[src/rtl/mips_axi_lite_host_master_pkg.sv]
// Shared definitions for the host-side AXI4-Lite master that feeds the MIPS CPU MMIO port:
// bus widths, AXI response codes and the master FSM state encoding.
package mips_axi_pkg;

  localparam int ADDR_W = 14;
  localparam int DATA_W = 32;

  localparam logic [1:0] RESP_OKAY   = 2'b00;
  localparam logic [1:0] RESP_SLVERR = 2'b10;
  localparam logic [1:0] RESP_DECERR = 2'b11;

  typedef enum logic [2:0] {
    ST_IDLE = 3'd0,
    ST_WR   = 3'd1,
    ST_WR_B = 3'd2,
    ST_RD_A = 3'd3,
    ST_RD_R = 3'd4,
    ST_RSP  = 3'd5
  } state_t;

  // Only word-aligned accesses are forwarded to the CPU slave port.
  function automatic logic misaligned(input logic [1:0] addr_lsb);
    return addr_lsb != 2'b00;
  endfunction

endpackage

[src/rtl/mips_axi_lite_host_master_if.sv]
// Command/response port plus AXI4-Lite master channels for the host master.
// Every channel transfers on a clock edge where valid & ready are both high; a raised valid
// keeps its payload stable until that edge and ready never waits on anything but valid.
interface mips_axi_lite_host_master_if #(
  parameter int ADDR_W = mips_axi_pkg::ADDR_W,
  parameter int DATA_W = mips_axi_pkg::DATA_W
);

  logic              cmd_valid;
  logic              cmd_ready;
  logic              cmd_write;
  logic [ADDR_W-1:0] cmd_addr;
  logic [DATA_W-1:0] cmd_wdata;
  logic [3:0]        cmd_wstrb;

  logic              rsp_valid;
  logic              rsp_ready;
  logic              rsp_write;
  logic [DATA_W-1:0] rsp_rdata;
  logic [1:0]        rsp_resp;

  logic [ADDR_W-1:0] m_axi_araddr;
  logic              m_axi_arvalid;
  logic              m_axi_arready;
  logic [ADDR_W-1:0] m_axi_awaddr;
  logic              m_axi_awvalid;
  logic              m_axi_awready;
  logic [DATA_W-1:0] m_axi_wdata;
  logic [3:0]        m_axi_wstrb;
  logic              m_axi_wvalid;
  logic              m_axi_wready;
  logic [1:0]        m_axi_bresp;
  logic              m_axi_bvalid;
  logic              m_axi_bready;
  logic [DATA_W-1:0] m_axi_rdata;
  logic [1:0]        m_axi_rresp;
  logic              m_axi_rvalid;
  logic              m_axi_rready;

  modport master (
    input  cmd_valid, cmd_write, cmd_addr, cmd_wdata, cmd_wstrb, rsp_ready,
    input  m_axi_arready, m_axi_awready, m_axi_wready,
    input  m_axi_bresp, m_axi_bvalid, m_axi_rdata, m_axi_rresp, m_axi_rvalid,
    output cmd_ready, rsp_valid, rsp_write, rsp_rdata, rsp_resp,
    output m_axi_araddr, m_axi_arvalid, m_axi_awaddr, m_axi_awvalid,
    output m_axi_wdata, m_axi_wstrb, m_axi_wvalid, m_axi_bready, m_axi_rready
  );

  modport slave (
    output cmd_valid, cmd_write, cmd_addr, cmd_wdata, cmd_wstrb, rsp_ready,
    output m_axi_arready, m_axi_awready, m_axi_wready,
    output m_axi_bresp, m_axi_bvalid, m_axi_rdata, m_axi_rresp, m_axi_rvalid,
    input  cmd_ready, rsp_valid, rsp_write, rsp_rdata, rsp_resp,
    input  m_axi_araddr, m_axi_arvalid, m_axi_awaddr, m_axi_awvalid,
    input  m_axi_wdata, m_axi_wstrb, m_axi_wvalid, m_axi_bready, m_axi_rready
  );

endinterface

[src/rtl/mips_axi_lite_host_master.sv]
// Single-outstanding AXI4-Lite initiator: turns one host command into one AXI read or write
// on the CPU MMIO port and returns the AXI response code and read data.
module mips_axi_lite_host_master
  import mips_axi_pkg::*;
(
  input  logic                        mips_cpu_clk,
  input  logic                        mips_cpu_reset,
  mips_axi_lite_host_master_if.master bus,
  output state_t                      dbg_state
);

  state_t state;
  logic   aw_done;
  logic   w_done;
  logic   aw_hs;
  logic   w_hs;

  assign aw_hs     = bus.m_axi_awvalid & bus.m_axi_awready;
  assign w_hs      = bus.m_axi_wvalid & bus.m_axi_wready;
  assign dbg_state = state;

  always_ff @(posedge mips_cpu_clk or negedge mips_cpu_reset) begin
    if (!mips_cpu_reset) begin
      state             <= ST_IDLE;
      aw_done           <= 1'b0;
      w_done            <= 1'b0;
      bus.cmd_ready     <= 1'b0;
      bus.rsp_valid     <= 1'b0;
      bus.rsp_write     <= 1'b0;
      bus.rsp_rdata     <= '0;
      bus.rsp_resp      <= RESP_OKAY;
      bus.m_axi_araddr  <= '0;
      bus.m_axi_arvalid <= 1'b0;
      bus.m_axi_awaddr  <= '0;
      bus.m_axi_awvalid <= 1'b0;
      bus.m_axi_wdata   <= '0;
      bus.m_axi_wstrb   <= '0;
      bus.m_axi_wvalid  <= 1'b0;
      bus.m_axi_bready  <= 1'b0;
      bus.m_axi_rready  <= 1'b0;
    end else begin
      case (state)
        ST_IDLE: begin
          bus.cmd_ready <= 1'b1;
          if (bus.cmd_valid && bus.cmd_ready) begin
            bus.cmd_ready <= 1'b0;
            if (misaligned(bus.cmd_addr[1:0])) begin
              // Rejected locally; the CPU port never sees the access.
              bus.rsp_write <= bus.cmd_write;
              bus.rsp_rdata <= '0;
              bus.rsp_resp  <= RESP_SLVERR;
              bus.rsp_valid <= 1'b1;
              state         <= ST_RSP;
            end else if (bus.cmd_write) begin
              bus.m_axi_awaddr  <= bus.cmd_addr;
              bus.m_axi_wdata   <= bus.cmd_wdata;
              bus.m_axi_wstrb   <= bus.cmd_wstrb;
              bus.m_axi_awvalid <= 1'b1;
              bus.m_axi_wvalid  <= 1'b1;
              aw_done           <= 1'b0;
              w_done            <= 1'b0;
              state             <= ST_WR;
            end else begin
              bus.m_axi_araddr  <= bus.cmd_addr;
              bus.m_axi_arvalid <= 1'b1;
              state             <= ST_RD_A;
            end
          end
        end

        ST_WR: begin
          // AW and W complete independently; leave once both have been accepted.
          if (aw_hs) begin
            bus.m_axi_awvalid <= 1'b0;
            aw_done           <= 1'b1;
          end
          if (w_hs) begin
            bus.m_axi_wvalid <= 1'b0;
            w_done           <= 1'b1;
          end
          if ((aw_done || aw_hs) && (w_done || w_hs)) begin
            bus.m_axi_bready <= 1'b1;
            state            <= ST_WR_B;
          end
        end

        ST_WR_B: begin
          if (bus.m_axi_bvalid) begin
            bus.m_axi_bready <= 1'b0;
            bus.rsp_write    <= 1'b1;
            bus.rsp_rdata    <= '0;
            bus.rsp_resp     <= bus.m_axi_bresp;
            bus.rsp_valid    <= 1'b1;
            state            <= ST_RSP;
          end
        end

        ST_RD_A: begin
          if (bus.m_axi_arready) begin
            bus.m_axi_arvalid <= 1'b0;
            bus.m_axi_rready  <= 1'b1;
            state             <= ST_RD_R;
          end
        end

        ST_RD_R: begin
          if (bus.m_axi_rvalid) begin
            bus.m_axi_rready <= 1'b0;
            bus.rsp_write    <= 1'b0;
            bus.rsp_rdata    <= bus.m_axi_rdata;
            bus.rsp_resp     <= bus.m_axi_rresp;
            bus.rsp_valid    <= 1'b1;
            state            <= ST_RSP;
          end
        end

        ST_RSP: begin
          if (bus.rsp_ready) begin
            bus.rsp_valid <= 1'b0;
            bus.cmd_ready <= 1'b1;
            state         <= ST_IDLE;
          end
        end

        default: state <= ST_IDLE;
      endcase
    end
  end

endmodule

[src/flat_wrapper.sv]
// flat-port wrapper written by rule: the top's interface ports become plain ports
module mips_axi_lite_host_master_flat import mips_axi_pkg::*;
  (mips_cpu_clk, mips_cpu_reset, dbg_state, bus_cmd_valid, bus_cmd_write, bus_cmd_addr, bus_cmd_wdata, bus_cmd_wstrb, bus_rsp_ready, bus_m_axi_arready, bus_m_axi_awready, bus_m_axi_wready, bus_m_axi_bresp, bus_m_axi_bvalid, bus_m_axi_rdata, bus_m_axi_rresp, bus_m_axi_rvalid, bus_cmd_ready, bus_rsp_valid, bus_rsp_write, bus_rsp_rdata, bus_rsp_resp, bus_m_axi_araddr, bus_m_axi_arvalid, bus_m_axi_awaddr, bus_m_axi_awvalid, bus_m_axi_wdata, bus_m_axi_wstrb, bus_m_axi_wvalid, bus_m_axi_bready, bus_m_axi_rready);
  mips_axi_lite_host_master_if bus_i ();
  input  logic mips_cpu_clk;
  input  logic mips_cpu_reset;
  output state_t dbg_state;
  input wire logic [$bits(bus_i.cmd_valid)-1:0] bus_cmd_valid;
  input wire logic [$bits(bus_i.cmd_write)-1:0] bus_cmd_write;
  input wire logic [$bits(bus_i.cmd_addr)-1:0] bus_cmd_addr;
  input wire logic [$bits(bus_i.cmd_wdata)-1:0] bus_cmd_wdata;
  input wire logic [$bits(bus_i.cmd_wstrb)-1:0] bus_cmd_wstrb;
  input wire logic [$bits(bus_i.rsp_ready)-1:0] bus_rsp_ready;
  input wire logic [$bits(bus_i.m_axi_arready)-1:0] bus_m_axi_arready;
  input wire logic [$bits(bus_i.m_axi_awready)-1:0] bus_m_axi_awready;
  input wire logic [$bits(bus_i.m_axi_wready)-1:0] bus_m_axi_wready;
  input wire logic [$bits(bus_i.m_axi_bresp)-1:0] bus_m_axi_bresp;
  input wire logic [$bits(bus_i.m_axi_bvalid)-1:0] bus_m_axi_bvalid;
  input wire logic [$bits(bus_i.m_axi_rdata)-1:0] bus_m_axi_rdata;
  input wire logic [$bits(bus_i.m_axi_rresp)-1:0] bus_m_axi_rresp;
  input wire logic [$bits(bus_i.m_axi_rvalid)-1:0] bus_m_axi_rvalid;
  output wire logic [$bits(bus_i.cmd_ready)-1:0] bus_cmd_ready;
  output wire logic [$bits(bus_i.rsp_valid)-1:0] bus_rsp_valid;
  output wire logic [$bits(bus_i.rsp_write)-1:0] bus_rsp_write;
  output wire logic [$bits(bus_i.rsp_rdata)-1:0] bus_rsp_rdata;
  output wire logic [$bits(bus_i.rsp_resp)-1:0] bus_rsp_resp;
  output wire logic [$bits(bus_i.m_axi_araddr)-1:0] bus_m_axi_araddr;
  output wire logic [$bits(bus_i.m_axi_arvalid)-1:0] bus_m_axi_arvalid;
  output wire logic [$bits(bus_i.m_axi_awaddr)-1:0] bus_m_axi_awaddr;
  output wire logic [$bits(bus_i.m_axi_awvalid)-1:0] bus_m_axi_awvalid;
  output wire logic [$bits(bus_i.m_axi_wdata)-1:0] bus_m_axi_wdata;
  output wire logic [$bits(bus_i.m_axi_wstrb)-1:0] bus_m_axi_wstrb;
  output wire logic [$bits(bus_i.m_axi_wvalid)-1:0] bus_m_axi_wvalid;
  output wire logic [$bits(bus_i.m_axi_bready)-1:0] bus_m_axi_bready;
  output wire logic [$bits(bus_i.m_axi_rready)-1:0] bus_m_axi_rready;
  assign bus_i.cmd_valid = bus_cmd_valid;
  assign bus_i.cmd_write = bus_cmd_write;
  assign bus_i.cmd_addr = bus_cmd_addr;
  assign bus_i.cmd_wdata = bus_cmd_wdata;
  assign bus_i.cmd_wstrb = bus_cmd_wstrb;
  assign bus_i.rsp_ready = bus_rsp_ready;
  assign bus_i.m_axi_arready = bus_m_axi_arready;
  assign bus_i.m_axi_awready = bus_m_axi_awready;
  assign bus_i.m_axi_wready = bus_m_axi_wready;
  assign bus_i.m_axi_bresp = bus_m_axi_bresp;
  assign bus_i.m_axi_bvalid = bus_m_axi_bvalid;
  assign bus_i.m_axi_rdata = bus_m_axi_rdata;
  assign bus_i.m_axi_rresp = bus_m_axi_rresp;
  assign bus_i.m_axi_rvalid = bus_m_axi_rvalid;
  assign bus_cmd_ready = bus_i.cmd_ready;
  assign bus_rsp_valid = bus_i.rsp_valid;
  assign bus_rsp_write = bus_i.rsp_write;
  assign bus_rsp_rdata = bus_i.rsp_rdata;
  assign bus_rsp_resp = bus_i.rsp_resp;
  assign bus_m_axi_araddr = bus_i.m_axi_araddr;
  assign bus_m_axi_arvalid = bus_i.m_axi_arvalid;
  assign bus_m_axi_awaddr = bus_i.m_axi_awaddr;
  assign bus_m_axi_awvalid = bus_i.m_axi_awvalid;
  assign bus_m_axi_wdata = bus_i.m_axi_wdata;
  assign bus_m_axi_wstrb = bus_i.m_axi_wstrb;
  assign bus_m_axi_wvalid = bus_i.m_axi_wvalid;
  assign bus_m_axi_bready = bus_i.m_axi_bready;
  assign bus_m_axi_rready = bus_i.m_axi_rready;
  mips_axi_lite_host_master u_core (.mips_cpu_clk(mips_cpu_clk), .mips_cpu_reset(mips_cpu_reset), .bus(bus_i), .dbg_state(dbg_state));
endmodule
[config.mk]
export PLATFORM = ihp-sg13g2
export DESIGN_NAME = mips_axi_lite_host_master_flat
export DESIGN_NICKNAME = d
export VERILOG_FILES = /design/src/rtl/mips_axi_lite_host_master_pkg.sv /design/src/rtl/mips_axi_lite_host_master_if.sv /design/src/rtl/mips_axi_lite_host_master.sv /design/src/flat_wrapper.sv
export SDC_FILE = /design/constraint.sdc
export NUM_CORES = 1
export LEC_CHECK = 0
export BUFFER_PORTS_ARGS = -buffer_cell sg13g2_buf_2
export CAP_MARGIN = 20
export CORE_UTILIZATION = 53
export DETAILED_ROUTE_END_ITERATION = 10
export PLACE_DENSITY = 0.88
export SYNTH_ARGS = -nofsm -noshare
export SYNTH_HDL_FRONTEND = slang
export SYNTH_SLANG_ARGS = --single-unit
[constraint.sdc]
create_clock -name mips_cpu_clk -period 2.15 [get_ports mips_cpu_clk]
set_input_delay 0 -clock mips_cpu_clk [delete_from_list [all_inputs] [get_ports mips_cpu_clk]]
set_output_delay 0 -clock mips_cpu_clk [all_outputs]
set_load 0.03 [all_outputs]
Yosys cells after proc, flatten, opt, wreduce, memory -nomap -nowiden
Index checks and enable logic that the tools add are counted.
{"block": "classes", "bitwise": 4, "mux": 56, "n_eq_ne": 17, "reduce_logical": 24}
{"op": "$mux W32", "count": 4}
{"op": "$pmux W32 S3", "count": 1}
{"op": "$mux W1", "count": 27}
{"op": "$mux W3", "count": 7}
{"op": "$reduce_and A5 Y1", "count": 4}
{"op": "$pmux W3 S6", "count": 1}
{"op": "$pmux W1 S2", "count": 8}
{"op": "$ne A2 B2 Y1 const B", "count": 7}
{"op": "$reduce_and A6 Y1", "count": 2}
{"op": "$reduce_bool A2 Y1", "count": 6}
{"op": "$mux W2", "count": 5}
{"op": "$ne A2 B1 Y1 const B", "count": 5}
{"op": "$reduce_and A4 Y1", "count": 2}
{"op": "$eq A3 B2 Y1 const B", "count": 2}
{"op": "$eq A3 B3 Y1 const B", "count": 2}
{"op": "$pmux W2 S3", "count": 1}
{"op": "$reduce_and A3 Y1", "count": 2}
{"op": "$pmux W1 S4", "count": 1}
{"op": "$reduce_bool A4 Y1", "count": 1}
{"op": "$eq A3 B1 Y1 const B", "count": 1}
{"op": "$logic_not A3 Y1", "count": 1}
{"op": "$pmux W1 S3", "count": 1}
{"op": "$reduce_bool A3 Y1", "count": 1}
{"op": "$and A1 B1 Y1", "count": 2}
{"op": "4 further kinds", "count": 7}
{"block": "totals", "wordCells": 118, "in_bits": 96, "output_inout_bits": 109, "register_bits": 111}

Longest topological paths before layout
Gate-level depths: netlist of the first run.
{"block": "logic_depth", "word_depth": 5, "mapped_depth": 7}

Worst setup path before layout of the first run
Ideal clock, no wire load.
{"block": "synth_timing", "path_type": "register -> register", "start": "register u_core.state[2], in the netlist u_core.dbg_state[2]", "end": "register, netlist name u_core.bus.m_axi_araddr[10]", "path_buffers": 1, "path_stages_with_launch": 6, "t_arrival_ps": 974, "path_slack_ps": 1053, "synth_period_minus_slack_ps": 1097, "path_cell_list": "dfrbpq_1 -> nor3_2 -> nand3_1 -> nor2_2 -> buf_8 -> mux2_1"}
{"block": "synth_between", "elab_chain_cells": 2}
{"item": "from (decl)", "line_no": "mips_axi_lite_host_master.sv:12", "source": "state_t state;"}
{"item": "from (signal assigned)", "line_no": "mips_axi_lite_host_master.sv:24", "source": "state <= ST_IDLE;"}
{"item": "from (signal assigned)", "line_no": "mips_axi_lite_host_master.sv:53", "source": "state <= ST_RSP;"}
{"item": "from (signal assigned)", "line_no": "mips_axi_lite_host_master.sv:62", "source": "state <= ST_WR;"}
{"item": "$logic_not A3 Y1", "line_no": "mips_axi_lite_host_master.sv:42", "source": "case (state)"}
{"item": "$reduce_and A4 Y1 (no line)"}
Every way passes these cells.
A chain may end at the register's enable or synchronous reset.

Worst setup path in the final report of the first run
{"block": "layout_timing", "start": "register u_core.state[1], in the netlist u_core.dbg_state[1]", "end": "register, netlist name u_core.bus.rsp_resp[1]"}
{"block": "layout_between", "elab_chain_cells": 3, "word_cells_on_any_way": 10, "classes_between": "6 x eq/ne; 1 x mux; 3 x reduce/logical"}
{"item": "$eq A3 B2 Y1, or another cell as far along", "line_no": "mips_axi_lite_host_master.sv:42"}
{"item": "$ne A2 B2 Y1 (no line), or another cell as far along"}
{"item": "$reduce_and A5 Y1 (no line)"}
Several ways; a longest one is shown, not always the timed one.

==> impl_results.md, run 1 <==
- Average routed wire per standard cell: 32.20 um
- TritonCTS clock tree: done
- Design area: 12240 um^2
- N_taps: 0
- Metal2 wire length: 14.26 mm
- Via count of the first global-routing pass: 4319
- Post-route total power: 8032 uW
- Fraction of final layout cells sized beyond drive strength 1: 31.35%
- Worst Setup Path Type: reg2reg
- Time the final worst path needs with I/O delays and setup: 1.698 ns
- Setup-violating endpoint count in the final report: 0
- Length of the first detailed-routing pass in iterations: 4
- Final number of max-transition violations: 0
- Final hold violation count: 0
- Top cell type by total area after synthesis: sg13g2_dfrbpq_1
- Leakage power figure: 0.3011 uW
- Routed wire length on Metal4: 1.217 mm
- Netlist Area Pre-Place: 8339 um^2
- Most common library cell in the layout ignoring fill and taps: sg13g2_buf_2
- Mean instance size in the synthesized netlist: 22.18 um^2
- Root Driver: sg13g2_buf_4
- Area post-placement: 10310 um^2
- Peak clock frequency supported by timing: 588.8 MHz
- Post-synthesis sequential element count: 111
- Type of element capturing the critical path: flop
- Metal3 WL: 7.742 mm
- Part of the Yosys area used for sequential elements: 65.21%
- Routed WL: 23.22 mm
- Clock latency on the worst-skew pair: 0.33 ns
- Vias per cell: 5.931
- Iteration-0 DRC Markers: 285
- Startpoint class of the critical path: flop
- Number of remaining DRC errors: 0
- Post-route fraction of the period consumed by the critical path: 79.00%
- Number of buffer cells added on primary ports: 204
- Net count of the finished layout: 818
- Maximum number of pins on one net before global-route repair: 17
- Clock-pin slew on the worst setup and hold paths: 0.04 ns
- Width of the die: 160.4 um
- Synthesized netlist cell count: 376
- Inserted Clock Buffers: 17
- Post-Route Skew: 0.003100 ns
- Run status: complete, but fails checks
- Top layer in use: Metal4
- Final worst setup slack: 0.4516 ns
- Violations in the final reports: fanout limit
- Area share of the largest cell type after synthesis: 65.21%
- Class of the tightest hold or removal check: in2reg
- Total grt overflow: 0
- Layout-stage area growth over the synthesis result: 46.78%
- Number of diodes added for antenna fixing: 0
- Maximum number of buffers from clock root to sink: 2
- Vias: 4276
- IO Pins: 205
- First-pass GRT wire length: 34.66 mm
- Total power density per cell area: 656.2 nW/um^2
- Warning count from the yosys run: 1
- Detailed Place HPWL: 15.86 mm
- Syn_nets: 472
- Arrival time of data at the critical path endpoint: 1.91 ns
- Number of antenna violations at the first check in global routing: 0
- FF-to-FF setup slack: 0.45 ns
- IR Drop Worst-Case VDD: 13.42 mV
- Residual antenna-violating net count after detailed routing: 0
- Slew at the pin closest to its max-slew limit: 0.4312 ns
- Max-fanout violation count: 1
- Post-cts repair resize count: 0
- Hold path cells: 5
- Area inside the core boundary: 15100 um^2
- WP data required: 2.37 ns
- MaxCap Viol Count: 0
- Core Util, Final: 81.08%
- Final weighted congestion in routability-driven placement: 0.5169
- Die area: 25740 um^2
- Remaining max-slew budget at the tightest pin: 82.80%
- Overall fraction of global-route tracks in use: 12.13%
- Leading post-synthesis cells by cell area: sg13g2_dfrbpq_1 (65%), sg13g2_mux2_1 (14%), sg13g2_nand2_1 (6.5%)
- Initial Util: 55.24%
- Most used cells in the layout excluding fill and tap cells: sg13g2_buf_2 (206), sg13g2_dfrbpq_1 (111), sg13g2_dlygate4sd3_1 (94)
- Number of clock sinks: 111
- Logic depth of the worst register-to-register path: 7
- Final sum of negative setup slack: 0 ns
- RSZ-0062 raised after global routing: false
- Worst setup slack after placement: 0.5254 ns
- Maximum fanout encountered on the critical timing path: 6
- Cell Rows: 32
- Die Y: 160.4 um
- Number of H-tree levels: 4
- Post-synth cell types: 25
- Post-CTS setup repair buffer count: 0
metrics by stage:
step	instances	hold slack, ns
after floorplan	376	0.09701
after global placement	609	0.1700
after detailed placement	609	0.1734
after CTS	721	0.01287
after global routing	721	0.03008
final	721	0.02897
per-layer routing:
metal / track usage [%] / vias up
Metal5: 0 / -
Metal1: - / 2063
Metal2: 37.04 / 2067
Metal4: 0.4041 / 0
Metal3: 13.97 / 146
sequential cells by signal, summed over array words and instances, names as in the netlist, 2 cells and up:
name	count
u_core.bus.m_axi_wdata	32
u_core.bus.rsp_rdata	32
u_core.bus.m_axi_araddr	14
u_core.bus.m_axi_awaddr	14
u_core.bus.m_axi_wstrb	4
u_core.dbg_state	3
u_core.bus.rsp_resp	2
final timing paths:
path                                            start                     endpoint
setup / recovery                  u_core.dbg_state[1]       u_core.bus.rsp_resp[1]
hold / removal                        bus_cmd_addr[0]          u_core.dbg_state[1]
setup reg to reg                  u_core.dbg_state[1]       u_core.bus.rsp_resp[1]
hold reg to reg            u_core.bus.m_axi_araddr[0]   u_core.bus.m_axi_araddr[0]
max in group asynchronous              mips_cpu_reset  u_core.bus.m_axi_araddr[13]
min in group asynchronous              mips_cpu_reset     u_core.bus.rsp_rdata[30]
logic make-up after synthesis:
kind of cell / count (synthesis) / share of synthesized area (%)
flops: 111 / 65.21
compound gates: 66 / 7.505
buf+inv: 29 / 3.525
simple gates: 107 / 10.05
mux: 63 / 13.71
worst max-delay path, cell delays in order (launching register included):
cell                  delay (ns)
sg13g2_dfrbpq_1             0.23
sg13g2_buf_1                0.17
sg13g2_inv_1                0.10
sg13g2_nor3_1               0.36
sg13g2_a22oi_1              0.14
sg13g2_dlygate4sd3_1        0.42
sg13g2_o21ai_1              0.05
sg13g2_mux2_1               0.12
synth_stat cells, drive strengths merged:
| library cell | instances |
|---|---|
| dfrbpq | 111 |
| nand2 | 75 |
| mux2 | 63 |
| o21ai | 45 |
| buf | 22 |
| a21oi | 12 |
| nor2 | 11 |
| inv | 7 |
| a21o | 4 |
| a22oi | 4 |
| and2 | 4 |
| nand3 | 4 |
| nor2b | 3 |
| nor3 | 3 |
| or2 | 3 |
| a221oi | 1 |
| and3 | 1 |
| nand2b | 1 |
| nand3b | 1 |
| nand4 | 1 |
report_power, final:
group / switching, uW / internal [uW] / total (uW)
logic: 1660 / 1080 / 2740
clock network: 488 / 563 / 1050
registers: 320 / 3920 / 4240
total: 2470 / 5560 / 8030
layout make-up:
class / count / area (um^2)
clock inverter: 1 / 5.443
inverter: 7 / 38.10
multi-input combinational: 236 / 2607
clock buffer: 17 / 391.9
timing repair buffer: 349 / 3759
fill: 520 / 2856
sequential: 111 / 5438
repair_timing:
item                                   in CTS  in global routing
hold buffers                               94                  0
endpoints found under the hold margin     107                  0
setup endpoints to repair                   0                  0
No activity file was read; power rests on OpenSTA's default activity.
==> inputs of run 2 (changes only) <==
--- a/config.mk
+++ b/config.mk
@@ -7,9 +7,9 @@
 export LEC_CHECK = 0
 export BUFFER_PORTS_ARGS = -buffer_cell sg13g2_buf_2
 export CAP_MARGIN = 20
-export CORE_UTILIZATION = 53
+export CORE_UTILIZATION = 44
 export DETAILED_ROUTE_END_ITERATION = 10
-export PLACE_DENSITY = 0.88
+export PLACE_DENSITY = 0.77
 export SYNTH_ARGS = -nofsm -noshare
 export SYNTH_HDL_FRONTEND = slang
 export SYNTH_SLANG_ARGS = --single-unit
==> constraint.sdc (replaced) <==
create_clock -name mips_cpu_clk -period 1.4 [get_ports mips_cpu_clk]
set_input_delay 0 -clock mips_cpu_clk [delete_from_list [all_inputs] [get_ports mips_cpu_clk]]
set_output_delay 0 -clock mips_cpu_clk [all_outputs]
set_load 0.03 [all_outputs]
==> run 2 against run 1 <==
The run still ends with fanout limit unresolved. Non-clock buffer count rose by 6. Clock power rose by 53%. Utilization fell by 15 points. Setup slack got worse by 0.39 ns. Via count barely moved. Combinational power rose by 56%. Sequential share of layout area fell by 0.39 points. Global-route usage fell by 2.2 points. Critical path type unchanged. Critical endpoint is now u_core.bus.rsp_rdata[10]. Largest cell class unchanged. Largest power group unchanged. Highest routed layer unchanged.
==> impl_results.md, run 2 (synthesis gave the netlist of run 1 again) <==
- Run status: complete, but fails checks
- Violations in the final reports: fanout limit
- TritonCTS clock tree: done
- Maximum fanout encountered on the critical timing path: 8 (+2)
- IR Drop Worst-Case VDD: 8.487 mV (-37%)
- Final hold violation count: 0 (unchanged)
- Area inside the core boundary: 18680 um^2 (+24%)
- Layer carrying the most global-route usage: Metal2
- Time the final worst path needs with I/O delays and setup: 1.338 ns (-0.3609 ns)
- Post-route fraction of the period consumed by the critical path: 95.54% (+17 points)
- Via count of the first global-routing pass: 4379 (+1.4%)
- Global routing usage on Metal3: 12.33% (-1.6 points)
- WP data required: 1.61 ns (-0.76 ns)
- Startpoint class of the critical path: flop
- Post-CTS setup repair buffer count: 0 (unchanged)
- Most common library cell in the layout ignoring fill and taps: sg13g2_buf_2
- Biggest registers after layout: u_core.bus.m_axi_wdata (32), u_core.bus.rsp_rdata (32)
- Remaining max-slew budget at the tightest pin: 90.43% (+7.6 points)
- Detailed Place HPWL: 16.17 mm (+1.9%)
- Global routing usage on Metal2: 28.26% (-8.8 points)
- Layout-stage area growth over the synthesis result: 48.09%
- Design area: 12350 um^2 (+0.89%)
- Number of clock sinks: 111 (unchanged)
- Length of the first detailed-routing pass in iterations: 4 (unchanged)
- Average routed wire per standard cell: 30.71 um (-4.6%)
- Most used cells in the layout excluding fill and tap cells: sg13g2_buf_2 (213), sg13g2_dfrbpq_1 (111), sg13g2_dlygate4sd3_1 (92)
- Fraction of Metal4 tracks used by global routing: 0.8903% (+0.49 points)
- Die Y: 172.7 um (+7.6%)
- Number of antenna violations at the first check in global routing: 0 (unchanged)
- Final number of max-transition violations: 0 (unchanged)
- Final weighted congestion in routability-driven placement: 0.5194 (+0.48%)
- Max-fanout violation count: 1 (unchanged)
- Maximum number of pins on one net before global-route repair: 17 (unchanged)
- Worst Setup Path Type: reg2reg
- Type of element capturing the critical path: flop
- Logic depth of the worst register-to-register path: 8 (+1)
- IO Pins: 205 (unchanged)
- Peak clock frequency supported by timing: 747.6 MHz (+27%)
- Vias per cell: 5.884 (-0.78%)
- Area post-placement: 10440 um^2 (+1.2%)
- N_taps: 0 (unchanged)
- Number of buffer cells added on primary ports: 204 (unchanged)
- Residual antenna-violating net count after detailed routing: 0 (unchanged)
- Inserted Clock Buffers: 17 (unchanged)
- Number of H-tree levels: 4 (unchanged)
- Overall fraction of global-route tracks in use: 9.892% (-2.2 points)
- Fraction of final layout cells sized beyond drive strength 1: 32.87% (+1.5 points)
- Class of the tightest hold or removal check: in2async
- Total grt overflow: 0 (unchanged)
- RSZ-0062 raised after global routing: false
- Post-Route Skew: 0.004658 ns (+0.001558 ns)
- MaxCap Viol Count: 0 (unchanged)
- Net count of the finished layout: 824 (+0.73%)
- Root Driver: sg13g2_buf_4
- Core Util, Final: 66.10% (-15 points)
- Die area: 29810 um^2 (+16%)
- Slew at the pin closest to its max-slew limit: 0.2399 ns (-0.1913 ns)
- Final sum of negative setup slack: 0 ns (unchanged)
- Cell Rows: 36 (+13%)
- Width of the die: 172.7 um (+7.6%)
- Maximum number of buffers from clock root to sink: 2 (unchanged)
- Arrival time of data at the critical path endpoint: 1.55 ns (-0.36 ns)
- Vias: 4278 (+0.047%)
- Routed WL: 22.33 mm (-3.8%)
- Setup-violating endpoint count in the final report: 0 (unchanged)
- Number of remaining DRC errors: 0 (unchanged)
- Clock latency on the worst-skew pair: 0.34 ns (about the same)
- Number of diodes added for antenna fixing: 0 (unchanged)
- Initial Util: 44.64% (-11 points)
- Iteration-0 DRC Markers: 321 (+13%)
- Clock-pin slew on the worst setup and hold paths: 0.04 ns (about the same)
- Total power density per cell area: 1001 nW/um^2 (+53%)
- Leakage power figure: 0.5093 uW (+69%)
- First-pass GRT wire length: 32.49 mm (-6.3%)
==> run 2: cell count changes in the layout (fill, tap and decap cells not counted), sizes merged <==
| cell | before | now |
|---|---|---|
| dlygate4sd3 | 94 | 92 |
| buf | 272 | 280 |
==> run 2: per-stage QoR <==
step / power [uW] / hold WS [ns] / setup slack, ns / cells
after global routing: 12870 / 0.04777 / 0.01015 / 727
after global placement: 10410 / 0.1717 / 0.1651 / 617
after CTS: 12310 / 0.003627 / 0.09181 / 726
after detailed placement: 10530 / 0.1713 / 0.07952 / 617
after floorplan: 8880 / 0.09701 / 0.3033 / 376
final: 12360 / 0.04112 / 0.06247 / 727
==> run 2: final timing paths <==
path                                            start                          to  slack, ns
max                               u_core.dbg_state[0]    u_core.bus.rsp_rdata[10]       0.06
min                                    mips_cpu_reset  u_core.bus.m_axi_awaddr[3]       0.04
max reg2reg                       u_core.dbg_state[0]    u_core.bus.rsp_rdata[10]       0.06
min reg2reg                u_core.bus.m_axi_awaddr[1]  u_core.bus.m_axi_awaddr[1]       0.28
max in group asynchronous              mips_cpu_reset   u_core.bus.m_axi_wstrb[0]       0.98
min in group mips_cpu_clk             bus_cmd_addr[0]         u_core.dbg_state[1]       0.04
==> run 2: final cells by class <==
cell class	instances	area, um^2
Inverter	7	38.10
Sequential cell	111	5438
Fill cell	841	6332
Clock buffer	17	391.9
Timing Repair Buffer	355	3861
Multi-Input combinational cell	236	2615
Clock inverter	1	5.443
==> run 2: power by group <==
part	total [uW]	internal [uW]	switching (uW)
combinational	4270	1720	2550
sequential	6480	6020	462
clock	1610	866	743
==> run 2: metal layers <==
| layer | vias to the layer above | wire length (um) | part of all wire [%] |
|---|---|---|---|
| Metal5 | - | 0 | 0 |
| Metal4 | 0 | 1422 | 6.4 |
| Metal2 | 2028 | 13390 | 60 |
| Metal3 | 174 | 7516 | 34 |
| Metal1 | 2076 | - | - |
==> run 2: what timing repair did <==
item	CTS	global route
resized for setup	0	4
setup endpoints to repair	0	11
endpoints found under the hold margin	105	1
hold buffers	91	1
==> run 2: worst max-delay path: stages (launching register included) <==
cell             delay [ns]
sg13g2_dfrbpq_1        0.26
sg13g2_buf_1           0.18
sg13g2_inv_1           0.12
sg13g2_nand3_1         0.09
sg13g2_buf_8           0.10
sg13g2_buf_8           0.08
sg13g2_buf_1           0.18
sg13g2_nand2_1         0.14
sg13g2_o21ai_1         0.06
